$ cat src/rtl/fetch_hazard_ctrl_pkg.sv
// Shared encodings for the fetch hazard controller: PCSrc selects, FSM states, NOP word.
package fetch_hazard_ctrl_pkg;

    localparam logic [1:0] PCSRC_SEQ = 2'b00;
    localparam logic [1:0] PCSRC_BR  = 2'b01;
    localparam logic [1:0] PCSRC_JMP = 2'b10;
    localparam logic [1:0] PCSRC_FOR = 2'b11;

    localparam logic [15:0] NOP = 16'h0000;

    typedef enum logic [1:0] {
        ST_RUN      = 2'd0,
        ST_LU_STALL = 2'd1,
        ST_MEM_WAIT = 2'd2,
        ST_KILL     = 2'd3
    } state_e;

    // Redirect target select when several sources fire together: for > jump > branch.
    function automatic logic [1:0] redirect_pcsrc(input logic for_taken,
                                                  input logic jump,
                                                  input logic branch_taken);
        if (for_taken)         return PCSRC_FOR;
        else if (jump)         return PCSRC_JMP;
        else if (branch_taken) return PCSRC_BR;
        else                   return PCSRC_SEQ;
    endfunction

endpackage

$ cat src/rtl/fetch_hazard_ctrl_load_use_detect.sv
// Load-use comparator: flags an ID source that depends on the load now in EX.
module load_use_detect
    import fetch_hazard_ctrl_pkg::*;
#(
    parameter int REG_ADDR_W = 3
) (
    input  logic                  ex_mem_read,
    input  logic [REG_ADDR_W-1:0] ex_rd,
    input  logic [REG_ADDR_W-1:0] id_rs1,
    input  logic [REG_ADDR_W-1:0] id_rs2,
    input  logic                  id_use_rs1,
    input  logic                  id_use_rs2,
    output logic                  load_use
);

    logic rs1_hit;
    logic rs2_hit;

    assign rs1_hit  = id_use_rs1 && (id_rs1 == ex_rd);
    assign rs2_hit  = id_use_rs2 && (id_rs2 == ex_rd);
    // Register 0 is hardwired, so a load targeting it never creates a dependency.
    assign load_use = ex_mem_read && (ex_rd != '0) && (rs1_hit || rs2_hit);

endmodule

$ cat src/rtl/fetch_hazard_ctrl.sv
// Fetch-stage sequencer: advance / stall / redirect-and-kill, plus stall and flush statistics.
// Statistics counters are built only when FETCH_HAZARD_STATS_EN is defined.
module fetch_hazard_ctrl
    import fetch_hazard_ctrl_pkg::*;
#(
    parameter int KILL_CYCLES = 1,
    parameter int REG_ADDR_W  = 3,
    parameter int CNT_W       = 16
) (
    input  logic                  clk,
    input  logic                  rst_n,
    input  logic                  mem_busy,
    input  logic                  ex_mem_read,
    input  logic [REG_ADDR_W-1:0] ex_rd,
    input  logic [REG_ADDR_W-1:0] id_rs1,
    input  logic [REG_ADDR_W-1:0] id_rs2,
    input  logic                  id_use_rs1,
    input  logic                  id_use_rs2,
    input  logic                  id_branch_taken,
    input  logic                  id_jump,
    input  logic                  id_for_taken,
    output logic [1:0]            PCSrc,
    output logic                  stall,
    output logic                  kill,
    output logic                  id_bubble,
    output logic [CNT_W-1:0]      stall_count,
    output logic [CNT_W-1:0]      flush_count
);

    // kill_cnt counts the extra KILL cycles already spent; leave when it reaches this value.
    localparam logic [1:0] KILL_LAST = 2'(KILL_CYCLES - 2);

    state_e     state_q, state_d;
    logic [1:0] kill_cnt_q, kill_cnt_d;
    logic       load_use;
    logic       redirect;
    logic       accept;

    load_use_detect #(
        .REG_ADDR_W (REG_ADDR_W)
    ) u_load_use_detect (
        .ex_mem_read (ex_mem_read),
        .ex_rd       (ex_rd),
        .id_rs1      (id_rs1),
        .id_rs2      (id_rs2),
        .id_use_rs1  (id_use_rs1),
        .id_use_rs2  (id_use_rs2),
        .load_use    (load_use)
    );

    assign redirect = id_for_taken || id_jump || id_branch_taken;

    always_comb begin
        // NOTE: every output and next-state gets a default first so no path infers a latch.
        state_d    = state_q;
        kill_cnt_d = kill_cnt_q;
        PCSrc      = PCSRC_SEQ;
        stall      = 1'b0;
        kill       = 1'b0;
        id_bubble  = 1'b0;
        accept     = 1'b0;

        if (rst_n) begin
            if (state_q == ST_KILL) begin
                // Wrong-path cycles: redirect inputs are ignored; a memory wait freezes the count.
                kill = 1'b1;
                if (mem_busy) begin
                    stall = 1'b1;
                end else if (kill_cnt_q == KILL_LAST) begin
                    state_d    = ST_RUN;
                    kill_cnt_d = 2'd0;
                end else begin
                    kill_cnt_d = kill_cnt_q + 2'd1;
                end
            end else if (mem_busy) begin
                stall   = 1'b1;
                state_d = ST_MEM_WAIT;
            end else if ((state_q != ST_LU_STALL) && load_use) begin
                stall     = 1'b1;
                id_bubble = 1'b1;
                state_d   = ST_LU_STALL;
            end else if (redirect) begin
                PCSrc      = redirect_pcsrc(id_for_taken, id_jump, id_branch_taken);
                kill       = 1'b1;
                accept     = 1'b1;
                kill_cnt_d = 2'd0;
                state_d    = (KILL_CYCLES > 1) ? ST_KILL : ST_RUN;
            end else begin
                state_d = ST_RUN;
            end
        end
    end

    always_ff @(posedge clk) begin
        // NOTE: reset is sampled on the clock edge, not in the sensitivity list.
        if (!rst_n) begin
            state_q    <= ST_RUN;
            kill_cnt_q <= 2'd0;
        end else begin
            state_q    <= state_d;
            kill_cnt_q <= kill_cnt_d;
        end
    end

`ifdef FETCH_HAZARD_STATS_EN
    logic [CNT_W-1:0] stall_count_q, stall_count_d;
    logic [CNT_W-1:0] flush_count_q, flush_count_d;

    // Both counters wrap naturally at 2^CNT_W.
    always_comb begin
        stall_count_d = stall_count_q + CNT_W'(stall);
        flush_count_d = flush_count_q + CNT_W'(accept);
    end

    always_ff @(posedge clk) begin
        if (!rst_n) begin
            stall_count_q <= '0;
            flush_count_q <= '0;
        end else begin
            stall_count_q <= stall_count_d;
            flush_count_q <= flush_count_d;
        end
    end

    assign stall_count = stall_count_q;
    assign flush_count = flush_count_q;
`else
    assign stall_count = '0;
    assign flush_count = '0;
`endif

endmodule

$ cat config.mk
export PLATFORM = ihp-sg13g2
export DESIGN_NAME = fetch_hazard_ctrl
export DESIGN_NICKNAME = d
export VERILOG_FILES = /design/src/rtl/fetch_hazard_ctrl_pkg.sv /design/src/rtl/fetch_hazard_ctrl_load_use_detect.sv /design/src/rtl/fetch_hazard_ctrl.sv
export SDC_FILE = /design/constraint.sdc
export NUM_CORES = 1
export LEC_CHECK = 0
export BUFFER_PORTS_ARGS = -buffer_cell sg13g2_buf_4
export CELL_PAD_IN_SITES_DETAIL_PLACEMENT = 1
export CELL_PAD_IN_SITES_GLOBAL_PLACEMENT = 1
export CORE_AREA = 20 20 83 86
export DETAILED_ROUTE_END_ITERATION = 8
export DIE_AREA = 0 0 103 106
export PLACE_DENSITY = 0.88
export SLEW_MARGIN = 15
export SYNTH_ARGS = -nofsm -noshare
export SYNTH_HDL_FRONTEND = slang
export SYNTH_SLANG_ARGS = --single-unit
export TNS_END_PERCENT = 20
$ cat constraint.sdc
create_clock -name clk -period 1.3 [get_ports clk]
set_clock_uncertainty 0.15 [all_clocks]
set_input_delay 0 -clock clk [delete_from_list [all_inputs] [get_ports clk]]
set_output_delay 0 -clock clk [all_outputs]
set_load 0.01 [all_outputs]
==> flow_summary_export.csv, run 1 <==
group,metric,value,unit
status,status,"complete, no violations",
yosys,syn_inst,85,
sta,rsz0062_at_grt,"no",
layout,drive_gt1_share,26.7,%
layout,layout_commonest_cell,"tielo",
layout,final-instance-count-excl-fill,116,
yosys,yosysWarningCount,1,
sta,fin_crit_sh,93.0,%
global_routing,grt_pass1_wl,4080,um
setup_path,crit_chain,"nand2_2 > buf_2 > a21oi_1 > o21ai_1 > dlygate4sd3_1 > inv_1",
flow_run,drv_cap,0,
yosys,synth_cell_types,24,
global_routing,overflow,0,
yosys,avgSynthCellArea,10.7,um^2
floorplanning,ios,55,
layout,nNetsFinal,136,
floorplanning,start_util,24.0,%
yosys,synth_mux_area_share,0,%
layout,fillers,303,
sta,setup_tns,0,ps
cts,clock_latency,140,ps
routing,first_pass_iters,4,
global_routing,grt_max_degree,9,
place,dpl.cell_count,110,
power,power_frac_clock,21.6,%
routing,drt_iter0_markers,12,
sta,worst_slack,90.8,ps
global_routing,antenna_found_initial,0,
yosys,synth-seq-cells,4,
setup_path,cp_top_family,"buffers and inverters",
cts,cts_tree,"done",
cts,cts_setup_buffers,0,
setup_path,worst_setup_path_start_kind,"flip-flop",
sta,relSlewSlack,94.9,%
power,switching_share,24.3,%
setup_path,slowest_delay,390,ps
yosys,synth_xor_area_share,9.62,%
power,p_comb_share,30.0,%
floorplanning,rows,16,
power,total_power,0.350,mW
global_routing,grt_util_all_layers,3.63,%
sta,post-route-min-period,1210,ps
cts,htreeDepth,1,
yosys,synth_area,905,um^2
floorplanning,die_x,103,um
setup_path,crit_required,1170,ps
routing,wirelength,2770,um
place,gp_congestion,0.566,
setup_path,worst_path_max_delay_cell,"dlygate4sd3_1",
floorplanning,n_tap_cell,0,
yosys,yosys.area.top_type,"buf_1",
routing,wire_per_inst,23.8,um
sta,fmax,827,MHz
setup_path,cp_num_buf_inv,3,
floorplanning,dieHeight,106,um
sta,setup_viol,0,
place,place_ws,333,ps
routing,via_count,503,
yosys,synth_area_leaders,"buf_1 (26%), dfrbpq_1 (22%), xnor2_1 (9.6%), a21oi_1 (7.0%), o21ai_1 (4.0%)",
power,sequentialPowerShare,48.4,%
routing,ant_nets,0,
layout,num_antenna_cells,0,
power,p_leak,148,nW
setup_path,cp.arrival,1080,ps
setup_path,crit_fanout,8,
global_routing,grt_pass1_vias,561,
power,p_sw,0.0851,mW
routing,drc,0,
place,dp.final_hpwl,2530,um
floorplanning,die-area,0.0109,mm^2
cts,clk_pin_slew,30,ps
sta,drv_fanout,0,
yosys,ys_seq_area_share,21.6,%
power,p_int,0.265,mW
cts,cts.sinks,4,
floorplanning,core,0.00377,mm^2
cts,clockBufferDepth,2,
yosys,synth_compound_area_share,15.6,%
setup_path,cp-end-kind,"flip-flop",
routing,drt-vias-per-instance,4.34,
cts,cts_buffers,3,
sta,tightest_slew,129,ps
sta,finalHoldViolCount,0,
cts,cts-root-buf,"buf_2",
power,ir_worst_vdd,1.24,mV
hold_path,hold_class,"in2reg",
sta,drv_slew,0,
layout,final_cell_mix,"tielo (32), buf_4 (22), a21oi_1 (7), xnor2_1 (6)",
yosys,synth_top_area_share,25.7,%
power,power_per_cell_area,265,mW/mm^2
layout,syn_to_final_growth,46.3,%
place,io_buffers,22,
yosys,yosys.area_share.simple,23.4,%
setup_path,worstSetupPathType,"reg2reg",
yosys,synth_comb_area_leader,"buffers and inverters",
-- cell usage after synthesis --
cell	number
a21o_1	1
a21o_2	1
a21oi_1	7
a21oi_2	1
and2_1	1
buf_1	32
dfrbpq_1	4
inv_1	4
nand2_1	4
nand2_2	1
nand2b_1	1
nand3_1	2
nand4_1	2
nor2_1	3
nor2b_1	2
nor2b_2	1
nor3_1	3
nor4_1	1
o21ai_1	4
or2_1	1
or3_2	1
tiehi	1
tielo	1
xnor2_1	6
-- power by group through the flow --
stage                     logic [mW]  registers [mW]  clock network (mW)
after floorplan               0.0639           0.171                   0
after global placement        0.0915           0.171                   0
after detailed placement      0.0939           0.171                   0
after CTS                     0.0997           0.170              0.0785
after global routing           0.116           0.170              0.0864
final                          0.105           0.170              0.0756
-- metrics by stage --
stage          utilization (%)  area [um^2]  hold slack (ps)
2_1_floorplan                -         1150            -71.3
3_3_place_gp              33.0         1250             32.8
3_5_place_dp              33.0         1250             41.7
4_1_cts                   35.0         1320             25.8
5_1_grt                   35.1         1320             50.8
6_report                  35.1         1320             26.5
-- worst min-delay path, cell delays in order --
cell	delay (ps)
buf_4	60
nand3_1	30
a21o_2	100
o21ai_1	80
-- layer usage --
layer,share of wire [%],routed length [um],vias to the layer above,GRT usage [%]
Metal4,0.69,19,0,0
Metal2,48,1330,225,8.83
Metal1,-,-,274,-
Metal3,51,1410,4,6.09
Metal5,0,0,-,0
-- registers in the layout, indices dropped and copies added, names as in the netlist --
register,cells
state_q,2
kill_cnt_q,2
-- final timing paths --
check / from / to / slack [ps] / depth (start not counted)
min: ex_mem_read / kill_cnt_q[0] / 30 / 4
max: state_q[0] / state_q[1] / 90 / 6
max reg2reg: state_q[0] / state_q[1] / 90 / 6
min reg2reg: kill_cnt_q[0] / kill_cnt_q[0] / 220 / 2
-- timing repair --
item                                    4_1_cts  5_1_grt
gates resized for setup                       0        1
hold buffers                                  3        0
endpoints found under the setup margin        0        1
hold endpoints to repair                      4        0
-- logic make-up (layout without fill, tap and decap cells) --
kind of cell | Yosys count | after routing
buffers and inverters | 36 | 33
other | 2 | 36
xor gates and xnor gates | 6 | 6
DFF | 4 | 4
AOI/OAI and AO/OA | 14 | 14
and+or+nand+nor | 23 | 23
-- layout make-up --
type	count	area, um^2	share of cell area (%)
tie	36	261	19.7
inverter	4	21.8	1.64
multi-input combinational	43	441	33.3
timing repair buffer	26	377	28.5
sequential	4	196	14.8
clock buffer	3	27.2	2.05
Power figures use the tool's default switching activity.
==> run 2, diff against run 1 <==
PLACE_DENSITY = unset   (was 0.88)
PLACE_DENSITY_LB_ADDON = 0.1   (was unset)
==> run 2 against run 1 <==
Non-clock buffer count unchanged. Critical path depth unchanged. Maximum frequency up 0.82%. Register-to-register slack about the same. Hold slack worse by 18 ps. Critical endpoint unchanged. Sequential share of layout area unchanged. Via count down 4.8%. Combinational power about the same. Cell count unchanged. Sequential power about the same. Flip-flop and latch count unchanged.
==> flow_summary_export.csv, run 2 (synthesis results as in run 1) <==
group,metric,value,unit
place,dp.final_hpwl,2530,um
power,power_per_cell_area,266,mW/mm^2
setup_path,crit_fanout,8,
power,power_frac_clock,22.5,%
routing,first_pass_iters,4,
setup_path,slowest_delay,380,ps
routing,wirelength,2770,um
setup_path,reg2reg_depth,6,
sta,worst_slack,101,ps
setup_path,crit_start,"state_q[0]",
place,io_buffers,22,
floorplanning,core,0.00377,mm^2
place,place_area,0.00125,mm^2
floorplanning,rows,16,
floorplanning,n_tap_cell,0,
floorplanning,ios,55,
routing,wire_per_inst,23.9,um
layout,post-route-util,35.1,%
power,p_sw,0.0872,mW
layout,nNetsFinal,136,
power,p_comb_share,29.4,%
sta,finalHoldViolCount,0,
global_routing,grt_pass1_vias,511,
global_routing,overflow,0,
floorplanning,die-area,0.0109,mm^2
sta,post-route-min-period,1200,ps
sta,fmax,834,MHz
power,total_power,0.352,mW
setup_path,r2r-end,"state_q[1]",
cts,clk_pin_slew,30,ps
layout,drive_gt1_share,26.7,%
layout,multi_input_area,441,um^2
layout,layout_commonest_cell,"tielo",
sta,setup_tns,0,ps
hold_path,hold_class,"in2reg",
flow_run,drv_cap,0,
status,status,"complete, no violations",
sta,drv_slew,0,
routing,drc,0,
cts,cts_buffers,3,
setup_path,endpoint,"state_q[1]",
global_routing,grt_max_degree,9,
setup_path,worst_path_max_delay_cell,"dlygate4sd3_1",
setup_path,worst_setup_path_start_kind,"flip-flop",
routing,drt_iter0_markers,17,
sta,setup_viol,0,
cts,cts.sinks,4,
power,p_leak,146,nW
global_routing,antenna_found_initial,0,
cts,cts_setup_buffers,0,
global_routing,grt_pass1_wl,3920,um
cts,cts-root-buf,"buf_2",
layout,fillers,309,
routing,drt-vias-per-instance,4.13,
sta,rsz0062_at_grt,"no",
layout,syn_to_final_growth,46.3,%
routing,via_count,479,
power,ir_worst_vdd,3.11,mV
layout,reg.largest.list,"kill_cnt_q (2), state_q (2)",
setup_path,worstSetupPathType,"reg2reg",
sta,tightest_slew,125,ps
power,p_int,0.265,mW
setup_path,crit_chain,"nand2_2 > buf_2 > a21oi_1 > o21ai_1 > dlygate4sd3_1 > inv_1",
cts,clock_latency,140,ps
sta,relSlewSlack,95.0,%
cts,clockBufferDepth,2,
place,gp_congestion,0.555,
routing,ant_nets,0,
layout,register_area,196,um^2
place,place_ws,329,ps
setup_path,cp.depth,6,
global_routing,grt_util_all_layers,3.44,%
cts,htreeDepth,1,
setup_path,cp.arrival,1070,ps
layout,final_cell_area,0.00132,mm^2
floorplanning,dieHeight,106,um
setup_path,crit_required,1170,ps
floorplanning,die_x,103,um
power,switching_share,24.7,%
setup_path,cp_top_family,"buffers and inverters",
setup_path,cp_num_buf_inv,3,
cts,cts_tree,"done",
layout,num_antenna_cells,0,
sta,drv_fanout,0,
power,sequentialPowerShare,48.1,%
floorplanning,start_util,24.0,%
setup_path,rrSetupSlack,100,ps
layout,final_cell_mix,"tielo (32), buf_4 (22), a21oi_1 (7), xnor2_1 (6)",
setup_path,cp-end-kind,"flip-flop",
setup_path,r2r-start,"state_q[0]",
sta,fin_crit_sh,92.3,%
[run 2: cell counts in the layout (fill, tap and decap cells not counted)]
No cell type changed its count.
[run 2: how the worst min path moves through the flow]
stage,from,endpoint,slack (ps),cells past startpoint
after floorplan,id_for_taken,PCSrc[0],-70,2
after global placement,rst_n,state_q[1],30,3
after detailed placement,rst_n,state_q[1],30,3
final,ex_mem_read,kill_cnt_q[0],9,4
after global routing,ex_mem_read,kill_cnt_q[0],50,4
after CTS,ex_mem_read,kill_cnt_q[0],20,4
[run 2: worst min-delay path: cells and delay by family]
| kind | cells | cell delay [ps] |
|---|---|---|
| compound gates | 2 | 180 |
| buf+inv | 1 | 60 |
| simple gates | 1 | 30 |
[run 2: what timing repair did]
| item | in CTS | in global routing |
|---|---|---|
| setup endpoints to repair | 0 | 1 |
| hold buffers | 3 | 0 |
| gates resized for setup | 0 | 1 |
| endpoints found under the hold margin | 4 | 0 |
[run 2: final cells by class]
type,instances,share of cell area [%]
clock buffers,3,2.05
inverters,4,1.64
multi-input cells,43,33.3
flip-flops and latches,4,14.8
tie cells,36,19.7
repair buffers,26,28.5
[run 2: per-stage QoR]
step | hold slack, ps | cells
5_1_grt | 54.6 | 116
2_1_floorplan | -71.3 | 119
3_3_place_gp | 26.0 | 110
4_1_cts | 20.2 | 116
6_report | 8.78 | 116
3_5_place_dp | 29.1 | 110
[run 2: power groups by stage]
stage                     logic (mW)  registers (mW)  clock network [mW]
final                          0.104           0.170              0.0794
after global placement        0.0934           0.171                   0
after global routing           0.115           0.170              0.0875
after floorplan               0.0639           0.171                   0
after CTS                     0.0997           0.169              0.0811
after detailed placement      0.0938           0.171                   0
[run 2: routing by layer]
metal | vias to the layer above | routed length, um | share of wire, % | global-route usage (%)
Metal1 | 275 | - | - | -
Metal5 | - | 0 | 0 | 0
Metal3 | 6 | 1420 | 51 | 5.27
Metal2 | 198 | 1330 | 48 | 9.06
Metal4 | 0 | 20 | 0.72 | 0
==> run 3, diff against run 2 <==
ABC_AREA = 1   (was unset)
==> run 3 against run 2 <==
Utilization fell by 0.14 points. Flip-flop and latch count did not move. Global-route usage barely moved. Synthesized area rose by 2.2%. Non-clock buffer count fell by 2. Count of clock-buffer cells in the layout did not move. Synthesized cell count rose by 5.9%. Clock power fell by 8.2%. Sequential share of layout area rose by 0.061 points. Via count fell by 3.1%.
==> flow_summary_export.csv, run 3 <==
group,metric,value,unit
global_routing,grt_pass1_wl,3810,um
setup_path,cp.arrival,980,ps
yosys,synthFlopType,"dfrbpq_1",
floorplanning,core,0.00377,mm^2
global_routing,grt_max_degree,8,
layout,drive_gt1_share,24.4,%
routing,routed.top_layer,"Metal4",
sta,setup_viol,0,
sta,fin_crit_sh,86.6,%
floorplanning,die_x,103,um
setup_path,worstSetupPathType,"reg2out",
yosys,synth_area,925,um^2
yosys,synth_cell_types,20,
sta,tightest_slew,227,ps
setup_path,slowest_delay,220,ps
setup_path,worst_path_max_delay_cell,"nand3_1",
layout,final_cell_area,0.00132,mm^2
sta,holdWs,72.5,ps
status,status,"complete, no violations",
setup_path,cp_num_buf_inv,2,
routing,drt_iter0_markers,25,
cts,cts_buffers,3,
floorplanning,ios,55,
floorplanning,die-area,0.0109,mm^2
power,ir_worst_vdd,2.27,mV
flow_run,drv_cap,0,
routing,drt-vias-per-instance,3.90,
cts,htreeDepth,1,
yosys,synth-seq-cells,4,
yosys,synth_area_leaders,"buf_1 (25%), dfrbpq_1 (21%), xor2_1 (9.4%), nand2_1 (6.3%), inv_1 (5.3%)",
floorplanning,n_tap_cell,0,
sta,post-route-min-period,1130,ps
place,io_buffers,22,
global_routing,overflow,0,
layout,layout_commonest_cell,"tielo",
yosys,yosys.area.top_type,"buf_1",
setup_path,cp_top_family,"simple AND/OR/NAND/NOR gates",
power,p_leak,147,nW
routing,first_pass_iters,4,
place,dp.final_hpwl,2490,um
cts,cts_tree,"done",
cts,clk_pin_slew,30,ps
cts,clockBufferDepth,2,
hold_path,hold_class,"in2out",
routing,wl_metal3,1040,um
setup_path,crit_chain,"inv_1 > o21ai_1 > nor2_2 > nand3_1 > nor3_2 > buf_4",
routing,ant_nets,0,
power,power_per_cell_area,274,mW/mm^2
place,place_area,0.00126,mm^2
floorplanning,rows,16,
yosys,synth_top_area_share,25.1,%
global_routing,grt_util_all_layers,3.43,%
routing,wire_per_inst,22.5,um
place,gp_congestion,0.510,
yosys,avgSynthCellArea,10.3,um^2
cts,cts-root-buf,"buf_2",
cts,cts_resized,0,
sta,drv_slew,0,
yosys,ys_seq_area_share,21.2,%
sta,relSlewSlack,90.9,%
routing,drc,0,
routing,wl_metal4,10,um
hold_path,min-delay-start,"id_for_taken",
layout,nNetsFinal,139,
yosys,synth_most_common_cell,"buf_1",
routing,via_count,464,
floorplanning,dieHeight,106,um
setup_path,crit_required,1150,ps
layout,reg.largest.list,"kill_cnt_q (2), state_q (2)",
sta,setup_tns,0,ps
routing,metal2_length,1620,um
yosys,syn_inst,90,
cts,cts.sinks,4,
sta,fmax,889,MHz
routing,wirelength,2680,um
setup_path,crit_fanout,6,
setup_path,cp-end-kind,"output pin",
global_routing,grt_pass1_vias,502,
floorplanning,start_util,24.5,%
setup_path,worst_setup_path_start_kind,"flip-flop",
global_routing,antenna_found_initial,0,
yosys,yosysWarningCount,1,
cts,hold_buffers,2,
layout,syn_to_final_growth,42.5,%
cts,cts_setup_buffers,0,
cts,clock_latency,130,ps
yosys,synth_common_cells,"buf_1 (32), inv_1 (9), nand2_1 (8), xor2_1 (6), a21oi_1 (5)",
sta,rsz0062_at_grt,"no",
sta,finalHoldViolCount,0,
setup_path,crit_start,"state_q[0]",
layout,num_antenna_cells,0,
layout,final_cell_mix,"tielo (32), buf_4 (22), inv_1 (9), nand2_1 (8), xor2_1 (6)",
sta,drv_fanout,0,
setup_path,r2r-start,"state_q[0]",
==> run 3: per-layer routing <==
metal	vias up	GRT usage, %
Metal5	-	0
Metal4	0	0
Metal3	2	5.10
Metal1	276	-
Metal2	186	9.24
==> run 3: layout make-up <==
class                           count  area [um^2]
Clock buffer                        3         27.2
Fill cell                         310         2450
Inverter                            9         49.0
Multi-Input combinational cell     43          434
Sequential cell                     4          196
Tie cell                           36          261
Timing Repair Buffer               24          352
==> run 3: where the power goes <==
group / internal [mW] / switching [mW]
logic: 0.0537 / 0.0596
clock network: 0.0449 / 0.0278
registers: 0.174 / 0.00130
==> run 3: per-stage QoR <==
step	util (%)	power (mW)	std cells	setup slack [ps]
after floorplan	-	0.252	124	298
after global placement	33.4	0.282	114	233
after detailed placement	33.4	0.283	114	205
after CTS	35.0	0.363	119	156
after global routing	35.0	0.386	119	103
final	35.0	0.362	119	175
==> run 3: cells by family after synthesis <==
| group | Yosys count | synth area share [%] |
|---|---|---|
| AO/OA/AOI/OAI | 10 | 10.6 |
| AND/OR/NAND/NOR | 27 | 26.9 |
| XOR/XNOR | 6 | 9.41 |
| flip-flops | 4 | 21.2 |
| other | 2 | 1.57 |
| buffers and inverters | 41 | 30.4 |
==> run 3: final timing paths <==
check	cells after the start	slack, ps	endpoint
max reg2reg	6	220	state_q[0]
min	4	70	PCSrc[0]
max	6	170	id_bubble
min reg2reg	4	240	kill_cnt_q[0]
==> run 3: tightest hold or removal path: stages <==
cell and delay (ps):
buf_4 60, a21oi_1 50, nor2_1 40, buf_4 70
